File: src/rtl/aes_pkg.sv
// Shared AES key-schedule definitions: round/key sizes, round constants and
// the scheduler state encoding.
package aes_pkg;

   localparam int NR = 10;   // rounds for AES-128
   localparam int NK = 4;    // 32-bit words per cipher key

   typedef enum logic [1:0] {
      IDLE   = 2'd0,
      EXPAND = 2'd1,
      EMIT   = 2'd2
   } state_t;

   // Round constant for round r (1..10); rounds outside that range get 0.
   function automatic logic [7:0] rcon(input logic [3:0] r);
      case (r)
         4'd1:    return 8'h01;
         4'd2:    return 8'h02;
         4'd3:    return 8'h04;
         4'd4:    return 8'h08;
         4'd5:    return 8'h10;
         4'd6:    return 8'h20;
         4'd7:    return 8'h40;
         4'd8:    return 8'h80;
         4'd9:    return 8'h1b;
         4'd10:   return 8'h36;
         default: return 8'h00;
      endcase
   endfunction

endpackage

File: src/rtl/aes_key_unroll_subword.sv
// SubWord: the AES S-box applied independently to each byte of a 32-bit word.
module aes_key_unroll_subword (
   input  logic [31:0] word_i,
   output logic [31:0] word_o
);

   // Forward S-box, entry 0x00 in the most significant byte.
   localparam logic [2047:0] SBOX_TBL = {
      128'h637c777bf26b6fc53001672bfed7ab76,
      128'hca82c97dfa5947f0add4a2af9ca472c0,
      128'hb7fd9326363ff7cc34a5e5f171d83115,
      128'h04c723c31896059a071280e2eb27b275,
      128'h09832c1a1b6e5aa0523bd6b329e32f84,
      128'h53d100ed20fcb15b6acbbe394a4c58cf,
      128'hd0efaafb434d338545f9027f503c9fa8,
      128'h51a3408f929d38f5bcb6da2110fff3d2,
      128'hcd0c13ec5f974417c4a77e3d645d1973,
      128'h60814fdc222a908846eeb814de5e0bdb,
      128'he0323a0a4906245cc2d3ac629195e479,
      128'he7c8376d8dd54ea96c56f4ea657aae08,
      128'hba78252e1ca6b4c6e8dd741f4bbd8b8a,
      128'h703eb5664803f60e613557b986c11d9e,
      128'he1f8981169d98e949b1e87e9ce5528df,
      128'h8ca1890dbfe6426841992d0fb054bb16
   };

   // Entry x sits at bit offset (255 - x) * 8, and 255 - x is simply ~x.
   function automatic logic [7:0] sbox(input logic [7:0] b);
      return SBOX_TBL[{~b, 3'b000} +: 8];
   endfunction

   assign word_o = {sbox(word_i[31:24]), sbox(word_i[23:16]),
                    sbox(word_i[15:8]),  sbox(word_i[7:0])};

endmodule

File: src/rtl/aes_key_unroll.sv
// Iterative AES-128 decryption key scheduler. Expands the cipher key forward
// to round 10 (one round per cycle), then streams round keys 10..0 over a
// valid/ready handshake by running the key recurrence backwards, so no full
// schedule is ever stored. A single SubWord is shared by both directions.
module aes_key_unroll
   import aes_pkg::*;
#(
   parameter bit AUTO_WRAP = 1'b1
) (
   input  logic         clk,
   input  logic         rst,
   input  logic         start,
   input  logic [127:0] key,
   input  logic         key_ready,
   output logic         key_valid,
   output logic [127:0] round_key,
   output logic [3:0]   round_idx,
   output logic         busy
);

   localparam int unsigned KEY_W    = 32 * NK;
   localparam logic [3:0]  LAST_RND = 4'(NR);

   state_t           state_q, state_d;
   logic [KEY_W-1:0] work_q, work_d;
   logic [KEY_W-1:0] last_q, last_d;
   logic [3:0]       cnt_q, cnt_d;

   logic [31:0]      w0, w1, w2, w3;
   logic [31:0]      p1, p2, p3;
   logic [31:0]      sub_sel, sub_in, sub_out, rc_word;
   logic [31:0]      f0, f1, f2, f3, i0;
   logic [KEY_W-1:0] fwd_key, inv_key;

   assign w0 = work_q[127:96];
   assign w1 = work_q[95:64];
   assign w2 = work_q[63:32];
   assign w3 = work_q[31:0];

   // Inverse recurrence recovers words 1..3 of the previous round by XOR alone.
   assign p3 = w3 ^ w2;
   assign p2 = w2 ^ w1;
   assign p1 = w1 ^ w0;

   // The shared S-box sees w3 while expanding and p3 while streaming; RotWord
   // is applied after the mux so only one rotation is wired.
   assign sub_sel = (state_q == EMIT) ? p3 : w3;
   assign sub_in  = {sub_sel[23:0], sub_sel[31:24]};
   assign rc_word = {rcon(cnt_q), 24'h000000};

   aes_key_unroll_subword u_subword (
      .word_i (sub_in),
      .word_o (sub_out)
   );

   assign f0 = w0 ^ sub_out ^ rc_word;
   assign f1 = w1 ^ f0;
   assign f2 = w2 ^ f1;
   assign f3 = w3 ^ f2;
   assign fwd_key = {f0, f1, f2, f3};

   assign i0 = w0 ^ sub_out ^ rc_word;
   assign inv_key = {i0, p1, p2, p3};

   // Next-state: start always wins; otherwise expand or step the reverse stream.
   always_comb begin
      state_d = state_q;
      work_d  = work_q;
      last_d  = last_q;
      cnt_d   = cnt_q;
      if (start) begin
         work_d  = key;
         cnt_d   = 4'd1;
         state_d = EXPAND;
      end else begin
         case (state_q)
            EXPAND: begin
               work_d = fwd_key;
               if (cnt_q == LAST_RND) begin
                  last_d  = fwd_key;
                  cnt_d   = LAST_RND;
                  state_d = EMIT;
               end else begin
                  cnt_d = cnt_q + 4'd1;
               end
            end
            EMIT: begin
               if (key_ready) begin
                  if (cnt_q != 4'd0) begin
                     work_d = inv_key;
                     cnt_d  = cnt_q - 4'd1;
                  end else if (AUTO_WRAP) begin
                     work_d = last_q;
                     cnt_d  = LAST_RND;
                  end else begin
                     state_d = IDLE;
                  end
               end
            end
            default: begin
               state_d = IDLE;
            end
         endcase
      end
   end

   // State and key registers; reset aborts any expansion or stream at once.
   always_ff @(posedge clk or posedge rst) begin
      if (rst) begin
         state_q <= IDLE;
         work_q  <= '0;
         last_q  <= '0;
         cnt_q   <= '0;
      end else begin
         state_q <= state_d;
         work_q  <= work_d;
         last_q  <= last_d;
         cnt_q   <= cnt_d;
      end
   end

   // Outputs decode only from registered state, never from key_ready.
   assign key_valid = (state_q == EMIT);
   assign busy      = (state_q == EXPAND);
   assign round_key = key_valid ? work_q : '0;
   assign round_idx = key_valid ? cnt_q : 4'd0;

endmodule
File: config.mk
export PLATFORM = asap7
export DESIGN_NAME = aes_key_unroll
export DESIGN_NICKNAME = d
export VERILOG_FILES = /design/src/rtl/aes_pkg.sv /design/src/rtl/aes_key_unroll_subword.sv /design/src/rtl/aes_key_unroll.sv
export SDC_FILE = /design/constraint.sdc
export NUM_CORES = 2
export LEC_CHECK = 0
export ABC_AREA = 1
export BUFFER_PORTS_ARGS = -buffer_cell BUFx3_ASAP7_75t_R
export CAP_MARGIN = 30
export CORE_ASPECT_RATIO = 1.2
export CORE_UTILIZATION = 30
export CORNER = BC
export DETAILED_ROUTE_END_ITERATION = 12
export SYNTH_ARGS = -nofsm -noshare
export SYNTH_HDL_FRONTEND = slang
export SYNTH_HIERARCHICAL = 1
export SYNTH_MINIMUM_KEEP_SIZE = 0
export SYNTH_SLANG_ARGS = --single-unit
File: constraint.sdc
# times in ps, capacitances in fF
create_clock -name clk -period 1870 [get_ports clk]
set_input_delay 374 -clock clk [delete_from_list [all_inputs] [get_ports clk]]
set_output_delay 374 -clock clk [all_outputs]
set_load 1 [all_outputs]
# --- Yosys cells after proc, flatten, opt, wreduce, memory -nomap -nowiden ---
# Memory sizes are Yosys's and may differ from the RTL's.
# Cells that the tools add are included.
totals:
  elab_cells: 50
  romBits: 128
  latch_bits: 0
  mem_count: 1
  mem_bits_rw: 0
  regBits: 262
memory_table:
  columns: ["memory", "words", "width", "rd", "rd_ports_with_merged_regs", "write_ports", "line", "source"]
  rows:
  - ["(name not given)", 16, 8, 1, 0, 0, "aes_pkg.sv:16", "case (r)"]
op_classes:
  n_mul: 0
  n_div: 0
  shifts: 4
  add_sub_neg: 2
  mux: 15
  order_cmp: 0
  n_reduce_logical: 5
  eq_ne: 6
  bitwise_logic: 13
op_table:
  columns: ["op", "n"]
  rows:
  - ["variable part select 2048 x 12 -> 8 bit, first input constant", 4]
  - ["2-to-1 mux 128 bit", 4]
  - ["case mux 128 bit (2 select lines)", 1]
  - ["XOR 32 bit", 8]
  - ["2-to-1 mux 32 bit", 1]
  - ["NOT 8 bit", 4]
  - ["2-to-1 mux 4 bit", 5]
  - ["case mux 4 bit (2 select lines)", 1]
  - ["adder 4 x 1 -> 4 bit, second input constant", 1]
  - ["== test 4 bit, second input constant", 1]
  - ["2-to-1 mux 2 bit", 2]
  - ["case mux 2 bit (2 select lines)", 1]
  - ["AND reduction 2 bit", 2]
  - ["nonzero test 4 bit", 1]
  - ["subtractor 4 x 1 -> 4 bit, second input constant", 1]
  - ["!= test 3 x 2 -> 1 bit, second input constant", 1]
  - ["!= test 3 bit, second input constant", 1]
  - ["AND reduction 3 bit", 1]
  - ["nonzero test 3 bit", 1]
  - ["== test 2 x 1 -> 1 bit, second input constant", 1]
  - ["== test 2 bit, second input constant", 1]
  - ["!= test 2 bit, second input constant", 1]
  - ["NOT 1 bit", 1]

# --- Depth between registers and ports, before layout ---
logic_depth:
  word_depth: 11
  mapped_depth: 26
  mapped_depth_nobuf: 22

# --- Hierarchy ---
# Netlist, hierarchy kept.
by_module_without_submodules:
  columns: ["mod", "n_inst", "cells_each", "area_per_inst_um2"]
  rows:
  - ["aes_key_unroll", 1, 1959, 277.705]
  - ["aes_key_unroll_subword", 1, 2268, 220.012]

# --- Worst setup path before layout ---
# OpenSTA, ideal clock, no wires.
synth_path:
  path_kind: "register to output"
  start: "reg state_q[1]"
  end: "out round_idx[0]"
  t_required_ps: 1496.0
  path_buffers: 3
  t_arrival_ps: 163.0
  slack_ps: 1333.0
  stages_incl_launch_ff: 7
  path_cell_list: "DFFASRHQNx1 INVx1 NAND2x1 BUFx3 BUFx2 BUFx2 NOR2x1"
synth_via:
  elab_chain_len: 2
synth_rtl:
  columns: ["element", "line", "source"]
  rows:
  - ["start: declaration", "aes_key_unroll.sv:24", "state_t state_q, state_d;"]
  - ["start signal: assignment", "aes_key_unroll.sv:115", "state_q <= state_d;"]
  - ["== test 2 bit", "aes_key_unroll.sv:123", "assign key_valid = (state_q == EMIT);"]
  - ["2-to-1 mux 4 bit", "aes_key_unroll.sv:126", "assign round_idx = key_valid ? cnt_q : 4'd0;"]
  - ["end: declaration", "aes_key_unroll.sv:17", "output logic [3:0] round_idx,"]
# Every way passes these cells.

# --- Worst setup path after layout ---
layout_path:
  start: "reg state_q[1]"
  end: "reg work_q[10]"
layout_via:
  elab_chain_len: 11
  elab_cells_between_ends: 15
  cone_classes: "3 x eq/ne; 1 x shift; 3 x mux; 6 x bitwise; 2 x reduce/logical"
layout_rtl:
  columns: ["element", "line", "source"]
  rows:
  - ["== test 2 bit", "aes_key_unroll.sv:47", "assign sub_sel = (state_q == EMIT) ? p3 : w3;"]
  - ["2-to-1 mux 32 bit", "aes_key_unroll.sv:47", null]
  - ["named net sub_sel[4]", "aes_key_unroll.sv:31", "logic [31:0] sub_sel, sub_in, sub_out, rc_word;"]
  - ["NOT 8 bit", "aes_key_unroll_subword.sv:29", "return SBOX_TBL[{~b, 3'b000} +: 8];"]
  - ["variable part select 2048 x 12 -> 8 bit", "aes_key_unroll_subword.sv:29", null]
  - ["named net sub_out[10]", "aes_key_unroll.sv:31", null]
  - ["XOR 32 bit (2 in a row)", "aes_key_unroll.sv:56", "assign f0 = w0 ^ sub_out ^ rc_word;"]
  - ["XOR 32 bit", "aes_key_unroll.sv:57", "assign f1 = w1 ^ f0;"]
  - ["XOR 32 bit", "aes_key_unroll.sv:58", "assign f2 = w2 ^ f1;"]
  - ["XOR 32 bit", "aes_key_unroll.sv:59", "assign f3 = w3 ^ f2;"]
  - ["case mux 128 bit (2 select lines)", "aes_key_unroll.sv:76", "case (state_q)"]
  - ["2-to-1 mux 128 bit", "aes_key_unroll.sv:71", "if (start) begin"]
  - ["end signal: assignment", "aes_key_unroll.sv:116", "work_q <= work_d;"]
  - ["end: declaration", "aes_key_unroll.sv:25", "logic [KEY_W-1:0] work_q, work_d;"]
# The timed path passes the listed nets, and every way through them passes these cells.
# A chain may end at the register's enable or synchronous reset.

==> metrics.cfg <==
[logic_synthesis]
synth_comb_area_leader = compound AO/OA/AOI/OAI gates
ys_async_sr_fraction_pct = 100
synthCells = 4227
ys_seq_area_share_pct = 20.0
synth_area_um2 = 498
synth_compound_area_share_pct = 38.2
ys_types = 41
syn_area_per_cell_um2 = 0.118
synth_xor_area_share_pct = 8.09
ys.flop_type = DFFASRHQNx1
ys_ff_latch = 262
yosys.area_share.simple_pct = 25.5
yosys_warnings = 33
synth_fa_ha_area_share_pct = 0

[placed_design]
dp_hpwl_um = 12000
port_buffers = 265
gp_congestion = 0.657

[timing]
worst_slew_pin_slew_ps = 285
slew_headroom_pct = 10.9
fmax_mhz = 1270
finalHoldViolCount = 0
period_share_pct = 42.2
min_period_ps = 790
drv_slew = 0
rsz0062_at_grt = false
finalSetupViolCount = 0
fin_skew_ps = 10.6
tns_ps = 0

[setup_path]
worstPathRequired_ps = 1917
critPathTopFamily = buffers and inverters
startpoint_type = flop
path_max_fanout = 74
crit_path_cell_trace = INVx1 -> NAND2x2 -> BUFx6f -> BUFx3 -> NOR2x1 -> XNOR2x2 -> INVx1 -> BUFx3 -> OAI21x1 -> OAI22x1 -> AOI21x1 -> NAND2x1 -> AOI21x1 -> NAND2x1 -> OAI21x1 -> XOR2x2 -> XOR2x2 -> XOR2x2 -> NAND2x1 -> AOI22x1
worst_path_largest_cell_delay_ps = 78
critPathKind = reg2reg
cp_slowest_cell = XNOR2x2
arrival_ps = 836
critical_path_buf_inv_count = 5
worstSetupEndpointType = flop

[grt]
grt_pass1_wl_um = 23700
grt_pass1_vias = 35598
overflow = 0
grt_use_total_pct = 10.5
grt_max_degree = 106

[floorplanning]
rows = 164
die_y_um = 46.6
die-area_mm2 = 0.00183
core_mm2 = 0.00165
die_w_um = 39.2
ios = 266
initial_core_util_pct = 30.3

[routing]
drc_errors = 0
wl_per_cell_um = 3.43
wl_m3_um = 7820
top_layer_used = M5
routed_wl_um = 16700
wl_m2_um = 6260
ant_nets = 0
dr_total_vias = 41781
drt_iter0_drc = 848
drt_first_pass_iters = 4
wl_m4_um = 2270
vias_per_cell = 8.57

[cts]
clkSinkCount = 262
clockRootBuffer = BUFx16f
cts_tree = done
htree_levels = 1
cts_buffer_depth = 3
post_cts_resized = 0
clk_pin_slew_worst_paths_ps = 20
cts_hold_buf = 0
clk_latency_ps = 67
postCtsSetupBuffers = 0
cts_buffers = 17

[cells_and_area]
diodes = 0
nets = 4586
drive_above_1_share_pct = 21.2
syn_to_final_growth_pct = 6.65

[min_path]
min_path_type = reg2reg

[power_and_ir_drop]
p_leak_nw = 303
vdd_drop_max_mv = 1.70
powerDensity_mw_per_mm2 = 7210
design_power_total_w = 0.00383

[flow_run]
cap_viol_max_count = 0

[outcome]
status = complete, no violations

[layer usage]
layer  vias up  track usage (%)
M1       14325                -
M2       23548             25.7
M3        3622             20.8
M4         286             3.36
M5           0             1.42
M6           0                0
M7           -                0
[worst register-to-register path, delay by kind of cell (launching register included)]
| family | cells | stage delay [ps] |
|---|---|---|
| flip-flops | 1 | 46 |
| buffers and inverters | 5 | 281 |
| AO/OA/AOI/OAI | 6 | 134 |
| AND/OR/NAND/NOR | 5 | 151 |
| XOR/XNOR | 4 | 165 |
[path summary, 6_finish.rpt]
check / startpoint / slack (ps) / endpoint / cells after the start
min in group asynchronous: rst / 325 / work_q[29] / 2
setup / recovery: state_q[1] / 1080 / work_q[10] / 20
setup reg to reg: state_q[1] / 1080 / work_q[10] / 20
max in group asynchronous: rst / 1402 / work_q[84] / 3
hold reg to reg: last_q[89] / 38 / last_q[89] / 1
hold / removal: last_q[89] / 38 / last_q[89] / 1
[cell families (layout without fill, tap and decap cells)]
group,Yosys count,count (layout)
compound gates,1690,1690
simple gates,1398,1398
buf+inv,625,601
flops,262,262
xor+xnor,251,251
other cells,1,262
[registers in the layout, summed over array words and instances, names as in the netlist]
signal	cells
last_q	128
work_q	128
cnt_q	4
state_q	2
[through the flow]
stage	area (um^2)	std cells	hold WS [ps]	setup slack [ps]	util [%]
4_1_cts	531	4875	37.8	1093	32.3
2_1_floorplan	509	4488	36.1	997	-
6_report	531	4875	37.6	1080	32.3
3_5_place_dp	522	4846	37.5	1095	31.7
3_3_place_gp	519	4836	37.0	1098	31.6
5_1_grt	531	4875	38.1	1063	32.3
[cell type report]
class | count | area [um^2]
repair buffers | 315 | 29.9
clock inverters | 5 | 0.744
flip-flops and latches | 262 | 99.3
well taps | 411 | 12.0
fillers | 7708 | 1110
inverters | 257 | 11.8
multi-input cells | 3339 | 357
clock buffers | 24 | 8.18
tie cells | 262 | 11.5
[where the power goes]
group / internal [W] / total, W / switching [W]
Sequential: 0.000318 / 0.000457 / 0.000139
Combinational: 0.00130 / 0.00315 / 0.00185
Clock: 0.000132 / 0.000219 / 0.0000873
[synthesized netlist by cell type, types with 8 or more instances]
cell type    number  share of area, %
NAND2x1         580                10
NOR2x1          543               9.5
AOI21x1         510                12
AO21x1          423               7.4
OAI21x1         422               9.9
BUFx2           275               4.0
DFFASRHQNx1     262                20
INVx1           235               2.1
XOR2x2          128               4.1
AND2x2          126               2.2
XNOR2x2         123               4.0
OA21x2          105               2.2
AOI22x1          87               2.5
AND3x1           65               1.1
BUFx3            64               1.1
OA211x2          54               1.3
NAND3x1          37               1.2
AO22x1           33              0.87
AOI221x1         31               1.3
BUFx4f           16              0.37
INVx2            16              0.19
NAND2x2          16              0.47
AOI211x1         15              0.53
BUFx6f           12              0.35
OR2x2             9              0.16
NOR2x2            8              0.23
[cells in the final DEF (no fill, tap or decap), drive strengths merged, types with 2 or more instances in the layout]
cell,Yosys,routed
AND2,127,127
AND3,65,65
AND4,2,2
AO21,424,424
AO22,33,33
AOI21,510,510
AOI211,15,15
AOI22,87,87
AOI221,31,31
BUF,368,339
DFFASRHQN,262,262
INV,257,261
NAND2,596,596
NAND3,37,37
NOR2,551,551
NOR3,5,5
OA21,105,105
OA211,54,54
OAI21,422,422
OAI22,5,5
OR2,9,9
OR3,5,5
TIEHI,1,262
XNOR2,123,123
XOR2,128,128
Power figures use the tool's default switching activity.
